==> src/rtl/flex_out_serializer.sv <==
// flex_out_serializer: shifts the output-bank vector MSB-first into a
// 595-style chain (data, shift clock, storage latch) on change or request.
module flex_out_serializer #(
  parameter int nr_bits = 16,
  parameter int clk_div = 4
) (
  input  logic               clock,
  input  logic               reset,
  input  logic [nr_bits-1:0] bits,
  input  logic               force_update,
  output logic               ser_data,
  output logic               ser_clk,
  output logic               ser_latch,
  output logic               busy,
  output logic               update_done
);

  localparam int DW = $clog2(clk_div + 1);
  localparam int BW = $clog2(nr_bits + 1);
  localparam logic [DW-1:0] DIV_LD = DW'(clk_div - 1);
  localparam logic [BW-1:0] BIT_LAST = BW'(nr_bits - 1);

  typedef enum logic [2:0] {
    IDLE,
    SHIFT_LO,
    SHIFT_HI,
    LATCH,
    GUARD
  } state_t;

  state_t             r_state;
  logic [DW-1:0]      r_div;
  logic [BW-1:0]      r_cnt;
  logic [nr_bits-1:0] r_shadow;
  logic [nr_bits-1:0] r_shift;
  logic               r_pending;
  logic               r_data;
  logic               r_clk;
  logic               r_latch;
  logic               r_busy;
  logic               r_done;

  logic [nr_bits-1:0] w_next_shift;
  logic               w_div_end;

  assign w_next_shift = r_shift << 1;
  assign w_div_end    = (r_div == '0);

  assign ser_data    = r_data;
  assign ser_clk     = r_clk;
  assign ser_latch   = r_latch;
  assign busy        = r_busy;
  assign update_done = r_done;

  always_ff @(posedge clock or negedge reset) begin
    if (!reset) begin
      r_state   <= IDLE;
      r_div     <= '0;
      r_cnt     <= '0;
      r_shadow  <= '0;
      r_shift   <= '0;
      r_pending <= 1'b1;
      r_data    <= 1'b0;
      r_clk     <= 1'b0;
      r_latch   <= 1'b0;
      r_busy    <= 1'b0;
      r_done    <= 1'b0;
    end else begin
      // capture in IDLE below overrides this re-arm
      if (bits != r_shadow || force_update)
        r_pending <= 1'b1;
      r_done <= 1'b0;
      unique case (r_state)
        IDLE: begin
          r_clk   <= 1'b0;
          r_latch <= 1'b0;
          if (r_pending) begin
            r_shift   <= bits;
            r_shadow  <= bits;
            r_pending <= 1'b0;
            r_data    <= bits[nr_bits-1];
            r_cnt     <= '0;
            r_div     <= DIV_LD;
            r_busy    <= 1'b1;
            r_state   <= SHIFT_LO;
          end
        end
        SHIFT_LO: begin
          if (w_div_end) begin
            r_div   <= DIV_LD;
            r_clk   <= 1'b1;
            r_state <= SHIFT_HI;
          end else begin
            r_div <= r_div - 1'b1;
          end
        end
        SHIFT_HI: begin
          if (w_div_end) begin
            r_div <= DIV_LD;
            r_clk <= 1'b0;
            if (r_cnt == BIT_LAST) begin
              r_latch <= 1'b1;
              r_state <= LATCH;
            end else begin
              r_shift <= w_next_shift;
              r_data  <= w_next_shift[nr_bits-1];
              r_cnt   <= r_cnt + 1'b1;
              r_state <= SHIFT_LO;
            end
          end else begin
            r_div <= r_div - 1'b1;
          end
        end
        LATCH: begin
          if (w_div_end) begin
            r_div   <= DIV_LD;
            r_latch <= 1'b0;
            r_done  <= (clk_div == 1);
            r_state <= GUARD;
          end else begin
            r_div <= r_div - 1'b1;
          end
        end
        GUARD: begin
          if (w_div_end) begin
            r_busy  <= 1'b0;
            r_state <= IDLE;
          end else begin
            r_div  <= r_div - 1'b1;
            r_done <= (r_div == DW'(1));
          end
        end
        default: begin
          r_clk   <= 1'b0;
          r_latch <= 1'b0;
          r_busy  <= 1'b0;
          r_state <= IDLE;
        end
      endcase
    end
  end

endmodule

==> config.mk <==
export PLATFORM = asap7
export DESIGN_NAME = flex_out_serializer
export DESIGN_NICKNAME = d
export VERILOG_FILES = /design/src/rtl/flex_out_serializer.sv
export SDC_FILE = /design/constraint.sdc
export NUM_CORES = 1
export LEC_CHECK = 0
export ABC_AREA = 1
export BUFFER_PORTS_ARGS = -buffer_cell BUFx4_ASAP7_75t_R
export CORE_ASPECT_RATIO = 2
export CORE_MARGIN = 1
export CORE_UTILIZATION = 65
export CORNER = TC
export CTS_CLUSTER_DIAMETER = 10
export DETAILED_ROUTE_END_ITERATION = 16
export PLACE_DENSITY = 0.95
export SYNTH_ARGS = -nofsm -noshare
export SYNTH_HDL_FRONTEND = slang
export SYNTH_SLANG_ARGS = --single-unit
==> constraint.sdc <==
# times in ps, capacitances in fF
create_clock -name clock -period 436 [get_ports clock]
set_input_delay 87.2 -clock clock [delete_from_list [all_inputs] [get_ports clock]]
set_output_delay 87.2 -clock clock [all_outputs]
set_load 5 [all_outputs]
==> metrics.md, run 1 <==
| Metric | Value |
|---|---|
| Initial DRC Count | `67` |
| Post-CTS setup-driven buffer insertion count | `0` |
| RSZ-0062 raised after global routing | `no` |
| Largest net degree at the start of global routing | `49` |
| Reg2reg setup slack | `87 ps` |
| Worst Path Required | `490 ps` |
| Count of input and output buffers | `23` |
| Worst-path clk slew | `27 ps` |
| Initial Util | `between 60% and 70%` |
| Max-cap violations | `0` |
| PD cells | `16300 nW/um^2` |
| Final slew viol count | `0` |
| Register area share after synthesis | `41.7%` |
| M4 routed WL | `45 um` |
| TritonRoute pass-1 iters | `2` |
| Synth warn | `1` |
| H-tree levels | `2` |
| Final Util | `77.9%` |
| Final hold violation count | `0` |
| Crit path time final | `~350 ps` |
| Fmax | `roughly 2.9 GHz` |
| Hold_ws | `42.8 ps` |
| #FFs+latches synth | `48` |
| Maximum vdd drop | `11800 uV` |
| Layout Skew | `3.52 ps` |
| Diodes inserted | `0` |
| Final Cycle Share | `80.1%` |
| WP data arrival | `a little over 400 ps` |
| Clock Tree Root | `BUFx4` |
| Worst Hold Class | `primary input to async pin` |
| Post-CTS Hold Buffers | `0` |
| CTS tree | `built` |
| Setup crit start | `r_state[2]` |
| Mapped Cells | `308` |
| Vias/cell | `5.79` |
| Clk sink count | `48` |
| GRT Overall Usage | `8.99%` |
| Top Layer Used | `M5` |
| Run status | `complete, no violations` |
| WL M2 | `210 um` |
| Cells on worst reg2reg path | `7` |
| Worst r2r src | `r_state[2]` |
| Syn_area_per_cell | `0.142 sq um` |
| First-pass GRT wire length | `roughly 1200 um` |
| Die area | `between 100 and 150 sq um` |
| Max_slew headroom | `52.0%` |
| Floorplan row count | `42` |
| Cts bufs inserted | `5` |
| Unique cell type count in the Yosys netlist | `28` |
| Via count | `2663` |
| Slew at the pin closest to its max-slew limit | `153 ps` |
| GPL Wtd Cong | `~0.53` |
| RR Endpoint | `r_cnt[3]` |
| Clk buf depth | `2` |
| CP max FO | `32` |
| Io pins | `24` |
| Layout Nets | `394` |
| Vias in the first global route | `around 2600` |
| P_leak | `0.0311 uW` |
| Critical Path End Type | `flop` |
| DP Wirelength | `521 um` |
| M3 WL | `417 um` |
| Mapped cell area | `43.7 sq um` |
| Type of the worst setup path | `flop to flop` |
| Final WL | `697 um` |
| Synth-to-Final Area Change | `15.8%` |
| Post-DR wirelength/cell | `between 1.5 and 2 um` |
| Core area | `roughly 65 sq um` |
| Horiz. Die Dim | `7.80 um` |
| Share of cells above drive strength 1 | `20.7%` |
| CTS-repair resized insts | `0` |
| Final ANT Viol Nets | `0` |
| Congestion Overflow GR | `0` |
| Setup TNS | `0 ps` |
| DRC viols | `0` |
| # setup viols final | `0` |
| Startpoint types | `flop` |
| Die H | `around 14 um` |
| Clock Latency Late Sink | `58 ps` |
==> worst max-delay path: stages, from the launching register on <==
cell and delay [ps]:
DFFASRHQNx1 87, INVx3 28, NOR2x2 22, NAND2x2 18, BUFx3 57, NOR3x2 78
OAI21x1 34, NAND2x2 11
==> routing by layer <==
metal	track usage, %	vias up
M2	16.1	1484
M7	0	-
M6	0	0
M4	2.41	21
M3	21.4	110
M5	3.26	0
M1	-	1048
==> layout make-up <==
type	count	area, sq um
clock buffers	8	1.09
fillers	307	14.3
inverters	38	1.74
multi-input cells	208	22.4
flip-flops and latches	48	18.2
well taps	84	2.45
tie cells	48	2.10
repair buffers	26	2.61
==> cells by family (layout without fill, tap and decap cells) <==
kind of cell | Yosys count | after routing | synth area share, %
DFF | 48 | 48 | 41.7
and+or+nand+nor | 121 | 121 | 28.4
buffers and inverters | 51 | 72 | 6.94
other | 1 | 48 | 0.100
AOI/OAI and AO/OA | 71 | 71 | 17.0
xor gates and xnor gates | 16 | 16 | 5.87
==> per-stage QoR <==
step	power [uW]	instances	instance area, sq um	worst slack, ps
6_report	823	460	50.6	86.9
5_1_grt	853	460	50.6	70.1
4_1_cts	825	460	50.6	87.3
3_5_place_dp	737	452	49.5	92.6
3_3_place_gp	728	452	49.5	98.8
2_1_floorplan	703	355	45.7	169
==> placed cells by master (no fill, tap or decap) <==
cell type	count
TIEHIx1	48
INVx1	34
BUFx10	2
DFFASRHQNx1	48
OA22x2	2
OR3x1	2
AOI21x1	4
OAI21x1	29
INVx3	1
BUFx8	1
AND2x2	1
NOR2x2	1
BUFx3	3
NAND2x2	18
NOR2x1	46
NAND3x1	6
XOR2x2	7
NOR3x2	1
INVx2	3
AND3x1	5
AO21x1	33
NOR3x1	1
NAND2x1	39
OA21x2	1
XNOR2x2	9
AND4x1	1
OAI22x1	2
BUFx4	28
==> synth_stat cells <==
master | instances | area, sq um
OA22x2 | 2 | 0.292
NOR2x1 | 46 | 4.02
TIEHIx1 | 1 | 0.0437
INVx2 | 3 | 0.175
AND4x1 | 1 | 0.102
DFFASRHQNx1 | 48 | 18.2
INVx1 | 34 | 1.49
AO21x1 | 33 | 2.89
BUFx4f | 1 | 0.117
XNOR2x2 | 9 | 1.44
OR3x1 | 2 | 0.175
INVx3 | 1 | 0.0729
NOR3x1 | 1 | 0.160
OAI22x1 | 2 | 0.292
AND2x2 | 1 | 0.0875
NOR3x2 | 1 | 0.292
XOR2x2 | 7 | 1.12
AND3x1 | 5 | 0.437
BUFx2 | 3 | 0.219
AOI21x1 | 4 | 0.467
NOR2x2 | 1 | 0.146
NAND2x2 | 18 | 2.62
OA21x2 | 1 | 0.102
BUFx3 | 6 | 0.525
OAI21x1 | 29 | 3.38
NAND3x1 | 6 | 0.962
BUFx6f | 3 | 0.437
NAND2x1 | 39 | 3.41
==> state kept, by name, summed over array words and instances, names as in the netlist <==
| name | cells |
|---|---|
| r_shadow | 16 |
| r_shift | 15 |
| r_cnt | 5 |
| r_div | 3 |
| r_state | 3 |
| busy | 1 |
| r_pending | 1 |
| ser_clk | 1 |
| ser_data | 1 |
| ser_latch | 1 |
| update_done | 1 |
==> power by group <==
part           switching, uW  internal (uW)
clock                   41.0           47.6
combinational            291            185
sequential              53.3            205
total                    385            438
==> worst max path at each step <==
stage	endpoint
after floorplan	ser_data
after detailed placement	r_cnt[3]
after global routing	r_cnt[3]
final	r_cnt[3]
after global placement	r_cnt[1]
after CTS	r_cnt[3]
(Power assumes the default switching activity.)
==> inputs of run 2 (changes only) <==
- ABC_AREA: 1 -> 0
- CORE_UTILIZATION: 65 -> 55
- PLACE_DENSITY: 0.95 -> 0.89
- clock period: 436 -> 300 ps (I/O delays scaled with it)
==> metrics.md, run 2 <==
| Metric | Value |
|---|---|
| Worst Hold Class | `primary input to async pin (unchanged)` |
| Setup TNS | `0 ps (unchanged)` |
| Vias in the first global route | `2842 (was 2636)` |
| Post-DR wirelength/cell | `1.79 um (was 1.52 um)` |
| TritonRoute pass-1 iters | `2 (unchanged)` |
| Worst Path Required | `354 ps (was 490 ps)` |
| Run status | `complete, no violations (unchanged)` |
| Final hold violation count | `0 (unchanged)` |
| First-pass GRT wire length | `1340 um (was 1190 um)` |
| Synth-to-Final Area Change | `19.1% (was 15.8%)` |
| Core area | `77.8 sq um (was 64.9 sq um)` |
| GRT Overall Usage | `8.63% (was 8.99%)` |
| CTS-repair resized insts | `0 (unchanged)` |
| Syn_area_per_cell | `0.158 sq um (was 0.142 sq um)` |
| Synth warn | `1 (unchanged)` |
| Crit path buffers/inverters | `2 (unchanged)` |
| Clock Tree Root | `BUFx4 (unchanged)` |
| Post-CTS setup-driven buffer insertion count | `0 (unchanged)` |
| H-tree levels | `2 (unchanged)` |
| Area of the multi-input gates | `22.5 sq um (was 22.4 sq um)` |
| GPL Wtd Cong | `0.521 (was 0.534)` |
| Setup WS post-layout | `25.5 ps (was 86.9 ps)` |
| Initial DRC Count | `92 (was 67)` |
| Reg with most FFs | `r_shadow (unchanged)` |
| # setup viols final | `0 (unchanged)` |
| Final ANT Viol Nets | `0 (unchanged)` |
| CP max FO | `33 (was 32)` |
| Startpoint types | `flop (unchanged)` |
| RR Endpoint | `r_shadow[3] (was r_cnt[3])` |
| Worst path cell trace | `BUFx3, AND3x1, AND2x2, BUFx6f, NOR2x1, AO21x1 (was INVx3, NOR2x2, NAND2x2, BUFx3, NOR3x2, OAI21x1, NAND2x2)` |
| Clock Latency Late Sink | `58 ps (about the same)` |
| Layout Nets | `380 (was 394)` |
| Number of fill cells | `344 (was 307)` |
| Register area share after synthesis | `41.1% (was 41.7%)` |
| Fmax | `3.64 GHz (was 2.86 GHz)` |
| Clk sink count | `48 (unchanged)` |
| Final slew viol count | `0 (unchanged)` |
| Seq. cell area | `18.2 sq um (unchanged)` |
| Max reg flops | `16 (unchanged)` |
| Crit-path max cell delay | `85 ps (was 87 ps)` |
| Commonest cells after routing, fill and taps aside | `DFFASRHQNx1, TIEHIx1, INVx1 (was DFFASRHQNx1, TIEHIx1, NOR2x1)` |
| Final Cycle Share | `91.5% (was 80.1%)` |
| Count of input and output buffers | `23 (unchanged)` |
| Max-cap violations | `0 (unchanged)` |
| Diodes inserted | `0 (unchanged)` |
| Synth top area share | `41.1% (was 41.7%)` |
| PD cells | `20200 nW/um^2 (was 16300 nW/um^2)` |
| Maximum vdd drop | `3670 uV (was 11800 uV)` |
| Via count | `2953 (was 2663)` |
| Max_slew headroom | `62.0% (was 52.0%)` |
| Worst-path clk slew | `26 ps (was 27 ps)` |
| Mapped Cells | `280 (was 308)` |
| DP Wirelength | `630 um (was 521 um)` |
| CTS tree | `built (unchanged)` |
| #FFs+latches synth | `48 (unchanged)` |
| Post-CTS Hold Buffers | `0 (unchanged)` |
| DRC viols | `0 (unchanged)` |
| Io pins | `24 (unchanged)` |
| Reg2reg setup slack | `25 ps (was 87 ps)` |
| Delay-heaviest family, CP | `flip-flops (was simple AND/OR/NAND/NOR gates)` |
| Post-synth top cells | `DFFASRHQNx1, INVx1, AO21x1, NOR2x1, BUFx2 (was DFFASRHQNx1, NOR2x1, NAND2x1, INVx1, AO21x1)` |
| WP data arrival | `328 ps (was 403 ps)` |
| Slew at the pin closest to its max-slew limit | `121 ps (was 153 ps)` |
| Regs by FF count | `r_shadow: 16 flops, r_shift: 15 flops, r_cnt: 5 flops (unchanged)` |
| Synth area leaders | `DFFASRHQNx1, OA221x2, OA31x2 (was DFFASRHQNx1, NOR2x1, NAND2x1)` |
| Placement Setup Slack | `35.2 ps (was 92.6 ps)` |
| Critical path depth | `6 (was 7)` |
| Unique cell type count in the Yosys netlist | `35 (was 28)` |
| Most common cell in the netlist | `DFFASRHQNx1 (unchanged)` |
| Congestion Overflow GR | `0 (unchanged)` |
| Post-synth ARST share | `100% (unchanged)` |
| Synth area leader | `DFFASRHQNx1 (unchanged)` |
| Worst r2r src | `r_state[1] (was r_state[2])` |
| Cts bufs inserted | `5 (unchanged)` |
| Type of the worst setup path | `flop to flop (unchanged)` |
| Critical Path End Type | `flop (unchanged)` |
| RSZ-0062 raised after global routing | `no (unchanged)` |
| Top_reg_cell synth | `DFFASRHQNx1 (unchanged)` |
| Mapped cell area | `44.3 sq um (was 43.7 sq um)` |
| Initial Util | `56.9% (was 67.3%)` |
| Share of cells above drive strength 1 | `34.6% (was 20.7%)` |
| Layout Skew | `3.57 ps (was 3.52 ps)` |
| Largest net degree at the start of global routing | `49 (unchanged)` |
| Die area | `122 sq um (was 106 sq um)` |
| P_leak | `0.0346 uW (was 0.0311 uW)` |
| Cells on worst reg2reg path | `6 (was 7)` |
| Final WL | `810 um (was 697 um)` |
| Floorplan row count | `46 (was 42)` |
| Clk buf depth | `2 (unchanged)` |
| Crit path time final | `275 ps (was 349 ps)` |
| Horiz. Die Dim | `8.34 um (was 7.80 um)` |
| Slowest cell on the critical path | `DFFASRHQNx1 (unchanged)` |
| Vias/cell | `6.52 (was 5.79)` |
| Die H | `14.7 um (was 13.6 um)` |
-- run 2: where the power goes --
group          leakage, uW  switching, uW  internal [uW]
combinational       0.0252            307            274
clock              0.00107           57.4           52.6
sequential         0.00835           73.2            299
total               0.0346            438            625
-- run 2: worst max path at each step --
stage	end	slack [ps]	start
after floorplan	r_shift[10]	20	r_cnt[2]
after global placement	r_shadow[0]	41	r_state[1]
after detailed placement	r_shadow[0]	35	r_state[1]
after CTS	r_shadow[3]	34	r_state[1]
after global routing	r_shadow[3]	20	r_state[1]
final	r_shadow[3]	25	r_state[1]
-- run 2: metal layers --
metal	vias to the layer above	track usage, %	routed length [um]
M1	1120	-	-
M2	1657	15.5	232
M3	149	21.0	492
M4	27	1.83	56
M5	0	3.04	29
M6	0	0	0
M7	-	0	0
-- run 2: cells by family after synthesis --
family | synth area share [%]
XOR/XNOR | 5.07
other | 0.0988
flip-flops | 41.1
AND/OR/NAND/NOR | 12.8
buffers and inverters | 7.97
AO/OA/AOI/OAI | 32.9
-- run 2: through the flow --
| stage | cells | total power, uW | utilization [%] | hold WS [ps] | area (sq um) |
|---|---|---|---|---|---|
| final | 453 | 1060 | 67.7 | 17.3 | 52.7 |
| after global routing | 453 | 1100 | 67.7 | 17.7 | 52.7 |
| after CTS | 453 | 1060 | 67.7 | 19.6 | 52.7 |
| after detailed placement | 446 | 954 | 66.6 | 57.1 | 51.8 |
| after global placement | 446 | 940 | 66.6 | 55.7 | 51.8 |
| after floorplan | 327 | 854 | - | 33.3 | 46.3 |
-- run 2: cell type report --
type	instances	area share (%)
clock buffer	7	1.63
inverter	35	2.99
multi-input combinational	174	42.7
sequential	48	34.5
tap	92	5.09
tie	48	3.98
timing repair buffer	49	9.10
==> inputs of run 3 (changes only) <==
- BUFFER_PORTS_ARGS: -buffer_cell BUFx4_ASAP7_75t_R -> not set
- CORE_UTILIZATION: 55 -> 57
- DONT_BUFFER_PORTS: not set -> 1
- RECOVER_POWER: not set -> 25
==> metrics.md, run 3 (synthesized netlist as in run 2, its figures left out) <==
| Metric | Value |
|---|---|
| Worst r2r src | `r_state[1] (unchanged)` |
| Placed cells | `416 (was 446)` |
| Io pins | `24 (unchanged)` |
| First-pass GRT wire length | `1290 um (was 1340 um)` |
| CTS tree | `built (unchanged)` |
| Hold path depth | `1` |
| Reg with most FFs | `r_shadow (unchanged)` |
| Delay-heaviest family, CP | `buffers and inverters (was flip-flops)` |
| Setup WS post-layout | `14.2 ps (was 25.5 ps)` |
| H-tree levels | `2 (unchanged)` |
| TritonRoute pass-1 iters | `3 (was 2)` |
| Type of the worst setup path | `flop to flop (unchanged)` |
| Post-CTS setup-driven buffer insertion count | `0 (unchanged)` |
| Hold_ws | `2.01 ps (was 17.3 ps)` |
| Final WL | `827 um (was 810 um)` |
| Cells on worst reg2reg path | `5 (was 6)` |
| Count of input and output buffers | `0 (was 23)` |
| Synth-to-Final Area Change | `15.4% (was 19.1%)` |
| Final slew viol count | `0 (unchanged)` |
| Seq. cell area | `18.2 sq um (unchanged)` |
| Hold endpoint | `r_shadow[4]` |
| Floorplan row count | `45 (was 46)` |
| Worst Path Required | `346 ps (was 354 ps)` |
| Final ANT Viol Nets | `0 (unchanged)` |
| Clk buf depth | `2 (unchanged)` |
| Die area | `119 sq um (was 122 sq um)` |
| Commonest cells after routing, fill and taps aside | `DFFASRHQNx1, TIEHIx1, INVx1 (unchanged)` |
| P_leak | `0.0321 uW (was 0.0346 uW)` |
| Clock Latency Late Sink | `59 ps (was 58 ps)` |
| Cell Count, Final, Fillers Out | `440 (was 453)` |
| Congestion Overflow GR | `0 (unchanged)` |
| Placement Setup Slack | `22.4 ps (was 35.2 ps)` |
| RSZ-0062 raised after global routing | `no (unchanged)` |
| RR Endpoint | `r_cnt[3] (was r_shadow[3])` |
| Final Cycle Share | `95.3% (was 91.5%)` |
| Regs by FF count | `r_shadow: 16 flops, r_shift: 15 flops, r_cnt: 5 flops (unchanged)` |
| Die H | `14.5 um (was 14.7 um)` |
| Reg2reg setup slack | `14 ps (was 25 ps)` |
| Largest net degree at the start of global routing | `49 (unchanged)` |
| Initial DRC Count | `124 (was 92)` |
| Critical Path End Type | `flop (unchanged)` |
| Vias in the first global route | `2670 (was 2842)` |
| Worst-path clk slew | `30 ps (was 26 ps)` |
| Run status | `complete, no violations (unchanged)` |
| GPL Wtd Cong | `0.514 (was 0.521)` |
| DRC viols | `0 (unchanged)` |
| Layout Nets | `368 (was 380)` |
| PD cells | `20300 nW/um^2 (was 20200 nW/um^2)` |
| Hold Crit Start | `bits[4]` |
| Maximum vdd drop | `5250 uV (was 3670 uV)` |
| Slowest cell on the critical path | `DFFASRHQNx1 (unchanged)` |
| Max reg flops | `16 (unchanged)` |
| Worst path cell trace | `BUFx6f, AND2x2, OAI21x1, BUFx3, OA22x2 (was BUFx3, AND3x1, AND2x2, BUFx6f, NOR2x1, AO21x1)` |
| Initial Util | `59.2% (was 56.9%)` |
| Diodes inserted | `0 (unchanged)` |
| WP data arrival | `332 ps (was 328 ps)` |
| Worst Hold Class | `primary input to flop (was primary input to async pin)` |
| Clock Tree Root | `BUFx4 (unchanged)` |
| DP Wirelength | `604 um (was 630 um)` |
| Via count | `2974 (was 2953)` |
| Cts bufs inserted | `5 (unchanged)` |
| Horiz. Die Dim | `8.23 um (was 8.34 um)` |
| Clk sink count | `48 (unchanged)` |
| Crit-path max cell delay | `72 ps (was 85 ps)` |
| Slew at the pin closest to its max-slew limit | `210 ps (was 121 ps)` |
| Startpoint types | `flop (unchanged)` |
| Max-cap violations | `0 (unchanged)` |
| Vias/cell | `6.76 (was 6.52)` |
| CP max FO | `24 (was 33)` |
| # setup viols final | `0 (unchanged)` |
| Area of the multi-input gates | `22.5 sq um (unchanged)` |
| GRT Overall Usage | `8.50% (was 8.63%)` |
| Setup TNS | `0 ps (unchanged)` |
| Max_slew headroom | `34.3% (was 62.0%)` |
| Layout Skew | `3.91 ps (was 3.57 ps)` |
| Crit path buffers/inverters | `2 (unchanged)` |
| Post-DR wirelength/cell | `1.88 um (was 1.79 um)` |
| Share of cells above drive strength 1 | `32.6% (was 34.6%)` |
| Crit path time final | `286 ps (was 275 ps)` |
| Final Util | `68.3% (was 67.7%)` |
| Number of fill cells | `318 (was 344)` |
| Fmax | `3.50 GHz (was 3.64 GHz)` |
| Core area | `74.8 sq um (was 77.8 sq um)` |
| Final hold violation count | `0 (unchanged)` |
[run 3: power by group]
group | switching [uW] | internal [uW] | leakage [uW]
Combinational | 305 | 252 | 0.0226
Sequential | 68.6 | 298 | 0.00835
Clock | 67.3 | 46.4 | 0.00114
Total | 441 | 597 | 0.0321
[run 3: area by class of cell]
cell class	count	area share, %
clock buffer	6	1.34
clock inverter	2	0.457
inverter	35	3.08
multi-input combinational	174	44.0
sequential	48	35.6
tap	90	5.14
tie	48	4.11
timing repair buffer	37	6.22
[run 3: how the worst max path moves through the flow]
stage | start | to | slack [ps] | cells after the start
CTS | r_state[1] | r_cnt[0] | 18 | 5
finish | r_state[1] | r_cnt[3] | 14 | 5
detailed placement | r_state[1] | r_cnt[0] | 22 | 5
global placement | r_state[1] | r_cnt[0] | 29 | 5
floorplan | r_cnt[2] | r_shift[10] | 20 | 6
global route | r_state[1] | r_cnt[0] | 7 | 5
[run 3: repair_timing]
item                      CTS  global route
hold buffers                2            14
hold endpoints to repair   49            14
gates resized for setup     0             0
[run 3: through the flow]
stage          instance area, sq um  power, uW
6_report                       51.1       1040
2_1_floorplan                  46.3        854
5_1_grt                        51.1       1070
3_5_place_dp                   49.0        915
4_1_cts                        50.1       1030
3_3_place_gp                   49.0        905
[run 3: layer usage]
metal	GRT usage, %	share of wire, %	wire length, um	vias to the layer above
M5	3.12	3.4	28	0
M7	0	0	0	-
M2	15.4	27	227	1672
M3	20.1	61	505	181
M1	-	-	-	1097
M4	2.14	7.9	65	24
M6	0	0	0	0
